$ cat src/rtl/alu_writeback_pkg.sv
// Shared encodings for the ALU result commit stage: destination selects,
// FSM states, direct SFR addresses and the destination decoder.
package alu_writeback_pkg;

  localparam logic [7:0] ACC_ADDR = 8'hE0;
  localparam logic [7:0] B_ADDR   = 8'hF0;
  localparam logic [7:0] PSW_ADDR = 8'hD0;

  typedef enum logic [1:0] {
    DEST_ACC = 2'b00,
    DEST_B   = 2'b01,
    DEST_DIR = 2'b10,
    DEST_PSW = 2'b11
  } dest_e;

  typedef enum logic [1:0] {
    IDLE    = 2'd0,
    COMMIT  = 2'd1,
    MEM_REQ = 2'd2,
    WR_HI   = 2'd3
  } state_e;

  // Resolved commit target; direct addresses that hit an SFR fold onto it.
  typedef enum logic [2:0] {
    TGT_ACC  = 3'd0,
    TGT_B    = 3'd1,
    TGT_PSW  = 3'd2,
    TGT_NONE = 3'd3,
    TGT_MEM  = 3'd4
  } tgt_e;

  function automatic tgt_e decode_dest(dest_e sel, logic [7:0] addr);
    tgt_e t;
    t = TGT_NONE;
    case (sel)
      DEST_ACC: t = TGT_ACC;
      DEST_B:   t = TGT_B;
      DEST_DIR: begin
        if      (addr == ACC_ADDR) t = TGT_ACC;
        else if (addr == B_ADDR)   t = TGT_B;
        else if (addr == PSW_ADDR) t = TGT_PSW;
        else                       t = TGT_MEM;
      end
      default:  t = TGT_NONE;
    endcase
    return t;
  endfunction

endpackage

$ cat src/rtl/alu_writeback_if.sv
// Result handshake from the ALU plus the external IRAM/SFR write port.
interface alu_writeback_if;
  import alu_writeback_pkg::*;

  logic       wb_valid;
  logic       wb_ready;
  logic [7:0] ans;
  logic [7:0] ans_hi;
  logic [7:0] psw_in;
  dest_e      dest_sel;
  logic [7:0] dest_addr;
  logic       dual_wr;
  logic       mem_wr_req;
  logic [7:0] mem_wr_addr;
  logic [7:0] mem_wr_data;
  logic       mem_wr_ack;

  modport master (
    output wb_valid, ans, ans_hi, psw_in, dest_sel, dest_addr, dual_wr, mem_wr_ack,
    input  wb_ready, mem_wr_req, mem_wr_addr, mem_wr_data
  );

  modport slave (
    input  wb_valid, ans, ans_hi, psw_in, dest_sel, dest_addr, dual_wr, mem_wr_ack,
    output wb_ready, mem_wr_req, mem_wr_addr, mem_wr_data
  );
endinterface

$ cat src/rtl/alu_writeback_parity_gen.sv
// Even-parity flag: XOR reduction of the byte about to sit in ACC.
module parity_gen (
  input  logic [7:0] d,
  output logic       p
);
  assign p = ^d;
endmodule

$ cat src/rtl/alu_writeback.sv
// ALU result commit stage: writes ACC/B/PSW or forwards to external memory,
// keeps PSW.P coherent with ACC and pulses done on completion.
module alu_writeback
  import alu_writeback_pkg::*;
(
  input  logic            clk,
  input  logic            rst_n,
  alu_writeback_if.slave  bus,
  output logic [7:0]      acc,
  output logic [7:0]      b_reg,
  output logic [7:0]      psw,
  output logic            done
);

  state_e     state, state_nxt;
  tgt_e       tgt_q, tgt_in;
  logic [7:0] ans_q, ans_hi_q;
  logic [6:0] flags_q, flags_nxt;
  logic       dual_q;
  logic [7:0] acc_nxt, b_nxt;
  logic       p_nxt;
  logic       accept;

  assign bus.wb_ready = (state == IDLE);
  assign accept       = (state == IDLE) && bus.wb_valid;
  assign tgt_in       = decode_dest(bus.dest_sel, bus.dest_addr);

  // P follows the next ACC value so it never lags an ACC update.
  parity_gen u_par (.d(acc_nxt), .p(p_nxt));

  always_comb begin
    state_nxt = state;
    acc_nxt   = acc;
    b_nxt     = b_reg;
    flags_nxt = psw[7:1];
    done      = 1'b0;
    case (state)
      IDLE: if (bus.wb_valid) state_nxt = (tgt_in == TGT_MEM) ? MEM_REQ : COMMIT;
      COMMIT: begin
        flags_nxt = flags_q;
        case (tgt_q)
          TGT_ACC: acc_nxt   = ans_q;
          TGT_B:   b_nxt     = ans_q;
          TGT_PSW: flags_nxt = ans_q[7:1];
          default: ;
        endcase
        if (dual_q) state_nxt = WR_HI;
        else begin
          state_nxt = IDLE;
          done      = 1'b1;
        end
      end
      MEM_REQ: if (bus.mem_wr_ack) begin
        flags_nxt = flags_q;
        done      = 1'b1;
        state_nxt = IDLE;
      end
      WR_HI: begin
        b_nxt     = ans_hi_q;
        done      = 1'b1;
        state_nxt = IDLE;
      end
      default: state_nxt = IDLE;
    endcase
  end

  always_ff @(posedge clk or negedge rst_n) begin
    if (!rst_n) begin
      state           <= IDLE;
      tgt_q           <= TGT_NONE;
      ans_q           <= '0;
      ans_hi_q        <= '0;
      flags_q         <= '0;
      dual_q          <= 1'b0;
      acc             <= '0;
      b_reg           <= '0;
      psw             <= '0;
      bus.mem_wr_req  <= 1'b0;
      bus.mem_wr_addr <= '0;
      bus.mem_wr_data <= '0;
    end else begin
      state <= state_nxt;
      acc   <= acc_nxt;
      b_reg <= b_nxt;
      psw   <= {flags_nxt, p_nxt};
      if (accept) begin
        tgt_q    <= tgt_in;
        ans_q    <= bus.ans;
        ans_hi_q <= bus.ans_hi;
        flags_q  <= bus.psw_in[7:1];
        // The high byte only has meaning for MUL/DIV results landing in ACC.
        dual_q   <= bus.dual_wr && (bus.dest_sel == DEST_ACC);
        if (tgt_in == TGT_MEM) begin
          bus.mem_wr_req  <= 1'b1;
          bus.mem_wr_addr <= bus.dest_addr;
          bus.mem_wr_data <= bus.ans;
        end
      end
      if (state == MEM_REQ && bus.mem_wr_ack) bus.mem_wr_req <= 1'b0;
    end
  end

endmodule
$ cat src/flat_wrapper.sv
// flat-port wrapper written by rule: the top's interface ports become plain ports
module alu_writeback_flat import alu_writeback_pkg::*;
  (clk, rst_n, acc, b_reg, psw, done, bus_wb_valid, bus_ans, bus_ans_hi, bus_psw_in, bus_dest_sel, bus_dest_addr, bus_dual_wr, bus_mem_wr_ack, bus_wb_ready, bus_mem_wr_req, bus_mem_wr_addr, bus_mem_wr_data);
  alu_writeback_if bus_i ();
  input  logic clk;
  input  logic rst_n;
  output logic [7:0] acc;
  output logic [7:0] b_reg;
  output logic [7:0] psw;
  output logic done;
  input wire logic [$bits(bus_i.wb_valid)-1:0] bus_wb_valid;
  input wire logic [$bits(bus_i.ans)-1:0] bus_ans;
  input wire logic [$bits(bus_i.ans_hi)-1:0] bus_ans_hi;
  input wire logic [$bits(bus_i.psw_in)-1:0] bus_psw_in;
  input wire logic [$bits(bus_i.dest_sel)-1:0] bus_dest_sel;
  input wire logic [$bits(bus_i.dest_addr)-1:0] bus_dest_addr;
  input wire logic [$bits(bus_i.dual_wr)-1:0] bus_dual_wr;
  input wire logic [$bits(bus_i.mem_wr_ack)-1:0] bus_mem_wr_ack;
  output wire logic [$bits(bus_i.wb_ready)-1:0] bus_wb_ready;
  output wire logic [$bits(bus_i.mem_wr_req)-1:0] bus_mem_wr_req;
  output wire logic [$bits(bus_i.mem_wr_addr)-1:0] bus_mem_wr_addr;
  output wire logic [$bits(bus_i.mem_wr_data)-1:0] bus_mem_wr_data;
  assign bus_i.wb_valid = bus_wb_valid;
  assign bus_i.ans = bus_ans;
  assign bus_i.ans_hi = bus_ans_hi;
  assign bus_i.psw_in = bus_psw_in;
  assign bus_i.dest_sel = bus_dest_sel;
  assign bus_i.dest_addr = bus_dest_addr;
  assign bus_i.dual_wr = bus_dual_wr;
  assign bus_i.mem_wr_ack = bus_mem_wr_ack;
  assign bus_wb_ready = bus_i.wb_ready;
  assign bus_mem_wr_req = bus_i.mem_wr_req;
  assign bus_mem_wr_addr = bus_i.mem_wr_addr;
  assign bus_mem_wr_data = bus_i.mem_wr_data;
  alu_writeback u_core (.clk(clk), .rst_n(rst_n), .bus(bus_i), .acc(acc), .b_reg(b_reg), .psw(psw), .done(done));
endmodule
$ cat config.mk
export PLATFORM = ihp-sg13g2
export DESIGN_NAME = alu_writeback_flat
export DESIGN_NICKNAME = d
export VERILOG_FILES = /design/src/rtl/alu_writeback_pkg.sv /design/src/rtl/alu_writeback_if.sv /design/src/rtl/alu_writeback_parity_gen.sv /design/src/rtl/alu_writeback.sv /design/src/flat_wrapper.sv
export SDC_FILE = /design/constraint.sdc
export NUM_CORES = 1
export LEC_CHECK = 0
export ABC_AREA = 1
export BUFFER_PORTS_ARGS = -buffer_cell sg13g2_buf_2
export CAP_MARGIN = 15
export CORE_ASPECT_RATIO = 2
export CORE_UTILIZATION = 53
export CTS_CLUSTER_SIZE = 8
export DETAILED_ROUTE_END_ITERATION = 8
export PLACE_DENSITY = 0.84
export SLEW_MARGIN = 20
export SYNTH_ARGS = -nofsm -noshare
export SYNTH_HDL_FRONTEND = slang
export SYNTH_HIERARCHICAL = 1
export SYNTH_SLANG_ARGS = --single-unit
export TNS_END_PERCENT = 1
$ cat constraint.sdc
create_clock -name clk -period 1.9 [get_ports clk]
set_input_delay 0.38 -clock clk [delete_from_list [all_inputs] [get_ports clk]]
set_output_delay 0.38 -clock clk [all_outputs]
set_load 0.01 [all_outputs]
==> results.md, run 1 <==
- Worst Hold Depth: 3
- Worst Hold Path EP: u_core/flags_q[2]$_DFFE_PN0P_
- Critical path's largest stage delay: 260 ps
- CP Data Required Time: 2070 ps
- Vias in the first global route: 2633
- CTS tree: built
- Clock Sinks: 70
- Worst Skew: 6.03 ps
- Share of cells above drive strength 1: 23.4%
- PostCTS Resize Cnt: 0
- Routed wire length: 11700 microns
- Most frequent cell after synthesis: dfrbpq_1
- RSZ-0062 raised after global routing: no
- R2R Path Start: u_core/state[0]$_DFFE_PN0P_
- Final ANT Viol Nets: 0
- Avg Synthesized Cell Area: 17.4 sq um
- Max-cap viol count: 0
- Core ar.: 10300 sq um
- Setup crit start: u_core/state[0]$_DFFE_PN0P_
- Critical Path AT: 1820 ps
- Final count of negative-setup-slack endpoints: 0
- #FFs+latches synth: 70
- Worst-Margin Slew: 318 ps
- First-pass iteration count of the detailed router: 4
- Reg-to-reg setup timing slack: 250 ps
- Setup Crit Path Kind: flop to flop
- Netlist cell types: 20
- Worst path cell trace: inv_2 > nor2_1 > inv_2 > nor3_2 > buf_1 > buf_1 > a21oi_1 > xnor2_1 > xor2_1 > nand2_1 > nand2_1
- Leak: 256 nW
- Via count: 2653
- PD cells: 940 nW/um^2
- Longest Clk Path Bufs: 2
- Multi-input logic area: 1860 sq um
- Slew Limit Fails: 0
- Main area contributors after synthesis: dfrbpq_1 (61%), o21ai_1 (7.5%), nand2_1 (7.0%)
- Synth Flop Type: dfrbpq_1
- Vias per cell: 5.92
- Yosys top cell by area: dfrbpq_1
- # diodes: 0
- Post-Syn Nets: 360
- Num ports: 82
- Yosys Warn Count: 5
- Leading post-synthesis cells by instance count: dfrbpq_1 (70), nand2_1 (54), o21ai_1 (46)
- Hold Path Origin: bus_psw_in[3]
- Design Power: 6.80 mW
- Die span in x: 108 microns
- RR Endpoint: u_core/psw[0]$_DFF_PN0_
- Worst Setup End Kind: flop
- Synthesized area: 5600 sq um
- Largest net degree at the start of global routing: 17
- Clock Latency Late Sink: 290 ps
- Drt drc: 0
- Die height: 180 microns
- Post-CTS setup buffer count: 0
- GP Congestion: 0.474
- Top cell type's share of synthesized area: 61.2%
- Total global routing overflow: 0
- Startpoint Class: flop
- WL/cell: 26.2 microns
- PortBufs: 80
- Initial drt markers: 193
- Outcome: finished with violations
- Hold Crit Class: input port to flop
- R2R depth: 11
- Filler Cell Count: 453
- FF+latch area: 3430 sq um
- Hpwl dp: 9120 microns
- CTS clk-pin slew, worst paths: 30 ps
- Pins over their fanout limit: 1
- Headroom to the max-slew limit: 87.3%
- Nets@finish: 479
- Final instance area: 7240 sq um
- Fin. Hold Viols: 0
- Worst VDD drop: 24.8 mV
- Root Buffer: buf_8
- Fmax: 608 MHz
- Crit path time final: 1650 ps
- Number of cell rows: 38
- Placed Area: 6430 sq um
- Die area: 19400 sq um
- Initial core utilization: 54.1%
- Final period util: 86.6%
- TAP cells: 0
- CP Max Fanout: 8
- First-pass GRT wire length: 18000 microns
- TritonCTS buffer count: 17
- Cts hold-fix bufs: 0
- Setup tns final: 0 ps
- Syn-to-layout area delta: 29.3%
- Initial antenna violation count: 0
- Seq/Total Area, Yosys: 61.2%
- Failing checks: fanout limit
- CP max-delay cell: dfrbpq_1
- H-tree levels: 4
- All-Layer GR Usage: 8.86%
- Gate Count Post-Synth: 321
-- routing by layer --
metal,vias to the layer above,track usage (%),routed length [microns]
Metal1,1363,-,-
Metal2,1189,26.9,7470
Metal4,0,0.676,701
Metal5,-,0,0
Metal3,101,9.44,3540
-- critical path, delay by kind of cell, from the launching register on --
family | cells | cell delay, ps
flip-flops | 1 | 260
AND/OR/NAND/NOR | 4 | 410
XOR/XNOR | 2 | 320
buffers and inverters | 4 | 450
AO/OA/AOI/OAI | 1 | 90
-- worst max-delay path by stage --
stage / to / cells past startpoint / slack (ps)
after CTS: u_core/psw[0]$_DFF_PN0_ / 11 / 280
after global routing: u_core/psw[0]$_DFF_PN0_ / 11 / 90
after floorplan: u_core/psw[0]$_DFF_PN0_ / 11 / 540
after global placement: u_core/psw[0]$_DFF_PN0_ / 11 / 380
final: u_core/psw[0]$_DFF_PN0_ / 11 / 250
after detailed placement: u_core/psw[0]$_DFF_PN0_ / 11 / 300
-- area by class of cell --
| cell class | instances | share of cell area (%) |
|---|---|---|
| clock inverters | 10 | 0.752 |
| clock buffers | 17 | 10.4 |
| repair buffers | 111 | 13.2 |
| multi-input cells | 206 | 25.7 |
| flip-flops and latches | 70 | 47.4 |
| inverters | 34 | 2.61 |
-- per-stage QoR --
stage | instances | util (%) | hold slack, ps | worst slack [ps]
2_1_floorplan | 321 | - | 267 | 536
3_3_place_gp | 421 | 62.2 | 276 | 381
3_5_place_dp | 421 | 62.2 | 280 | 305
4_1_cts | 448 | 70.0 | 254 | 279
5_1_grt | 448 | 70.0 | 240 | 94.0
6_report | 448 | 70.0 | 267 | 254
-- layout by cell type, fill, tap and decap left out --
master	instances
nor3_2	1
nor3_1	1
nand2_1	54
inv_1	42
a22oi_1	7
nand3_1	7
dfrbpq_1	70
buf_1	30
buf_8	1
buf_2	81
mux2_1	9
xor2_1	4
a21oi_1	32
o21ai_1	46
buf_16	16
xnor2_1	5
inv_2	2
nand2_2	2
nor2_2	2
nor2_1	36
-- kinds of logic (layout without fill, tap and decap cells) --
kind of cell	count (synthesis)	in the layout	synth area share [%]
multiplexers	9	9	2.92
XOR/XNOR	9	9	2.33
AND/OR/NAND/NOR	103	103	14.0
flip-flops	70	70	61.2
AO/OA/AOI/OAI	85	85	14.0
buffers and inverters	45	172	5.48
-- where the power goes --
group	switching [mW]	internal, mW
Combinational	1.06	0.746
Sequential	0.246	2.98
Clock	0.499	1.27
Note: power is estimated with default switching activity, not from simulation.
==> inputs of run 2 (changes only) <==
Settings changed: CORE_UTILIZATION 53 to 48, PLACE_DENSITY 0.84 to 0.8.
Clock period 1.9 ns to 1.36 ns, I/O delays scaled along.
==> results.md, run 2 (same netlist as run 1, synthesis figures left out) <==
- Pins over their fanout limit: 1
- Longest Clk Path Bufs: 2
- All-Layer GR Usage: 7.88%
- PortBufs: 80
- Worst-Margin Slew: 363 ps
- Vias in the first global route: 2538
- Root Buffer: buf_8
- Worst Hold Path EP: u_core/flags_q[3]$_DFFE_PN0P_
- Hold Crit Class: input port to flop
- Num ports: 82
- Max layer used: Metal4
- Nets@finish: 488
- CP Max Fanout: 8
- Reg-to-reg setup timing slack: 70 ps
- First-pass iteration count of the detailed router: 4
- Share of cells above drive strength 1: 25.6%
- CTS tree: built
- DP Cell Count: 427
- Routed wire length: 11500 microns
- GP Congestion: 0.474
- Via count: 2629
- Vias per cell: 5.75
- Worst VDD drop: 18.9 mV
- RSZ-0062 raised after global routing: yes
- Worst Skew: 3.47 ps
- Startpoint Class: flop
- Hpwl dp: 9040 microns
- Total global routing overflow: 0
- Initial drt markers: 220
- Crit path time final: 1290 ps
- TAP cells: 0
- Final count of negative-setup-slack endpoints: 0
- Setup Crit Path Kind: flop to flop
- Fmax: 775 MHz
- R2R Path Start: u_core/state[0]$_DFFE_PN0P_
- Final period util: 94.8%
- PD cells: 1290 nW/um^2
- CTS clk-pin slew, worst paths: 30 ps
- DRT Metal2 WL: 7230 microns
- H-tree levels: 4
- Worst Setup End Kind: flop
- Die area: 20900 sq um
- Syn-to-layout area delta: 32.3%
- Commonest non-fill, non-tap cell in the layout: buf_2
- Finished Layout Cells: 457
- TritonCTS buffer count: 17
- Die height: 188 microns
- Most frequent cells in the layout: buf_2 (82), dfrbpq_1 (70), nand2_1 (54)
- Failing checks: fanout limit
- Initial antenna violation count: 0
- Critical Path AT: 1460 ps
- Largest net degree at the start of global routing: 17
- Metal3 WL: 3610 microns
- R2R depth: 12
- Final instance area: 7410 sq um
- Clock Sinks: 70
- Max-cap viol count: 0
- Slew Limit Fails: 0
- Outcome: finished with violations
- Number of cell rows: 40
- Core ar.: 11500 sq um
- # diodes: 0
- Leak: 314 nW
- Placed Area: 6510 sq um
- First-pass GRT wire length: 17400 microns
- Worst Hold Depth: 3
- Fin. Hold Viols: 0
- CP Data Required Time: 1530 ps
- Initial core utilization: 48.8%
- WL/cell: 25.2 microns
- Design Power: 9.59 mW
- RR Endpoint: u_core/psw[0]$_DFF_PN0_
- Headroom to the max-slew limit: 85.5%
- Clock Latency Late Sink: 290 ps
- Setup tns final: 0 ps
- DR WL Metal4: 674 microns
- Drt drc: 0
- Die span in x: 111 microns
- Hold Path Origin: bus_psw_in[4]
- Final ANT Viol Nets: 0
==> run 2: power by group <==
part / switching, mW / internal, mW
Combinational: 1.49 / 1.13
Clock: 0.699 / 1.78
Sequential: 0.325 / 4.16
Total: 2.51 / 7.07
==> run 2: routing by layer <==
layer   vias to the layer above  GRT usage, %
Metal5                        -             0
Metal4                        0         0.112
Metal3                       98          9.02
Metal2                     1158          24.2
Metal1                     1373             -
==> run 2: critical path, cell delays in order, from the launching register on <==
cell	delay, ps
dfrbpq_1	180
inv_2	40
nor2_2	70
inv_2	40
nor3_2	110
buf_8	110
buf_8	80
nor2_1	30
a21oi_1	100
xnor2_1	160
xor2_1	140
nand2_1	70
nand2_1	40
==> run 2: what timing repair did <==
item	4_1_cts	5_1_grt
setup buffers	1	2
resized for setup	4	2
pin swaps	3	3
endpoints found under the hold margin	0	0
endpoints found under the setup margin	1	7
cloned	0	0
hold buffers	0	0
==> run 2: stage by stage <==
step,util [%],hold slack (ps),setup slack (ps)
floorplan,-,267,12.1
global placement,56.8,279,36.3
detailed placement,56.8,283,-107
CTS,64.3,147,5.36
global route,64.6,136,-31.8
finish,64.6,170,70.2
==> run 2: layout make-up <==
class / instances / area (sq um)
Fill cell: 565 / 4060
Clock inverter: 10 / 54.4
Multi-Input combinational cell: 206 / 1890
Inverter: 34 / 189
Sequential cell: 70 / 3430
Clock buffer: 17 / 749
Timing Repair Buffer: 120 / 1090
==> run 2: how the worst max path moves through the flow <==
stage | from | end | slack (ps) | depth (start not counted)
2_1_floorplan | u_core/state[0]$_DFFE_PN0P_ | u_core/psw[0]$_DFF_PN0_ | 10 | 11
5_1_grt | u_core/state[1]$_DFFE_PN0P_ | done | -30 | 6
4_1_cts | u_core/state[0]$_DFFE_PN0P_ | u_core/psw[0]$_DFF_PN0_ | 5 | 12
3_3_place_gp | u_core/state[0]$_DFFE_PN0P_ | u_core/psw[0]$_DFF_PN0_ | 40 | 11
3_5_place_dp | u_core/state[0]$_DFFE_PN0P_ | u_core/psw[0]$_DFF_PN0_ | -110 | 11
6_report | u_core/state[0]$_DFFE_PN0P_ | u_core/psw[0]$_DFF_PN0_ | 70 | 12
==> inputs of run 3 (changes only) <==
Settings changed: CORE_MARGIN set to 25.
==> results.md, run 3 (same netlist as run 1, synthesis figures left out) <==
- Vias per cell: 5.94
- Final ANT Viol Nets: 0
- Pins over their fanout limit: 1
- H-tree levels: 4
- Fin. Hold Viols: 0
- Cts hold-fix bufs: 0
- Routed wire length: 12700 microns
- Root Buffer: buf_8
- DRT Metal2 WL: 8040 microns
- Critical Path AT: 1510 ps
- GP Congestion: 0.505
- Num ports: 82
- Longest Clk Path Bufs: 2
- Final period util: 97.8%
- Worst-Margin Slew: 244 ps
- Failing checks: fanout limit
- Hold Crit Class: input port to flop
- TAP cells: 0
- Final WS setup: 29.6 ps
- Clock Sinks: 70
- Final count of negative-setup-slack endpoints: 0
- Nets@finish: 490
- Setup WS pre-CTS: -84.0 ps
- Design Power: 9.65 mW
- RSZ-0062 raised after global routing: yes
- Number of cell rows: 40
- Leak: 314 nW
- Drt drc: 0
- Hpwl dp: 9890 microns
- Largest net degree at the start of global routing: 17
- CP Max Fanout: 3
- Die area: 25600 sq um
- Setup Crit Path Kind: flop to flop
- Clock Latency Late Sink: 290 ps
- Via count: 2725
- Startpoint Class: flop
- # diodes: 0
- PortBufs: 80
- Vias in the first global route: 2511
- Worst VDD drop: 11.6 mV
- Commonest non-fill, non-tap cell in the layout: buf_2
- TritonCTS buffer count: 17
- CP Data Required Time: 1540 ps
- Util after Layout: 64.7%
- Crit path time final: 1330 ps
- Metal3 WL: 3870 microns
- Total global routing overflow: 0
- Initial antenna violation count: 0
- All-Layer GR Usage: 6.87%
- Max-cap viol count: 0
- Setup tns final: 0 ps
- Initial drt markers: 236
- PD cells: 1300 nW/um^2
- Worst Setup End Kind: flop
- Share of cells above drive strength 1: 27.0%
- Fmax: 752 MHz
- WL/cell: 27.6 microns
- First-pass GRT wire length: 18500 microns
- Core ar.: 11500 sq um
- Syn-to-layout area delta: 32.5%
- Headroom to the max-slew limit: 90.3%
- Initial core utilization: 48.8%
- Worst Skew: 7.95 ps
- Die span in x: 126 microns
- First-pass iteration count of the detailed router: 4
- DR WL Metal4: 746 microns
- Die height: 203 microns
- CTS clk-pin slew, worst paths: 30 ps
- Most frequent cells in the layout: buf_2 (90), dfrbpq_1 (70), nand2_1 (54)
- Outcome: finished with violations
- Slew Limit Fails: 0
- CTS tree: built
- Filler Cell Count: 562
==> run 3: changes by cell type in the layout (fill, tap and decap cells not counted), sizes merged <==
cell  change
buf       +2
==> run 3: report_power, final <==
part	internal (mW)	total, mW	switching, mW
registers	4.16	4.49	0.329
clock network	1.78	2.50	0.719
logic	1.13	2.66	1.53
==> run 3: routing by layer <==
| layer | part of all wire (%) | global-route usage (%) | up-vias |
|---|---|---|---|
| Metal5 | 0 | 0 | - |
| Metal4 | 5.9 | 0.0713 | 0 |
| Metal3 | 31 | 7.23 | 117 |
| Metal2 | 64 | 21.8 | 1223 |
| Metal1 | - | - | 1385 |
==> run 3: critical path: stages (launching register included) <==
cell      delay [ps]
dfrbpq_1         190
inv_2             50
nor2_2            70
inv_2             50
nor3_2           160
buf_2            120
buf_1             80
nor2_1            40
a21oi_2          100
xor2_1           160
nand2_1           70
nand2_1           40
nand2_1           50
nand2_1           40
==> run 3: area by class of cell <==
type	count	area (sq um)	share of cell area [%]
repair buffers	122	1100	14.9
clock buffers	17	749	10.1
flip-flops and latches	70	3430	46.2
inverters	34	189	2.54
multi-input cells	206	1890	25.5
clock inverters	10	54.4	0.733
==> run 3: metrics by stage <==
stage               std cells  hold slack [ps]  cell area, sq um
floorplan                 321              267              5610
global placement          429              279              6540
detailed placement        429              281              6540
CTS                       457              141              7350
global route              459              129              7420
finish                    459              157              7420
==> run 3: worst paths after layout <==
kind                       slack (ps)  cells after the start                               endpoint                                   from
max                                30                     13                u_core/psw[0]$_DFF_PN0_            u_core/state[0]$_DFFE_PN0P_
min                               160                      3          u_core/flags_q[5]$_DFFE_PN0P_                          bus_psw_in[6]
max in group asynchronous         720                      3            u_core/ans_q[7]$_DFFE_PN0P_                                  rst_n
min in group asynchronous         230                      1          u_core/flags_q[5]$_DFFE_PN0P_                                  rst_n
min reg2reg                       290                      2  u_core/bus.mem_wr_addr[4]$_DFFE_PN0P_  u_core/bus.mem_wr_addr[4]$_DFFE_PN0P_
max reg2reg                        30                     13                u_core/psw[0]$_DFF_PN0_            u_core/state[0]$_DFFE_PN0P_
==> run 3: repair_timing <==
action	in CTS	in global routing
pin swaps	3	5
resized for setup	0	10
setup endpoints to repair	1	9
setup buffers	1	2
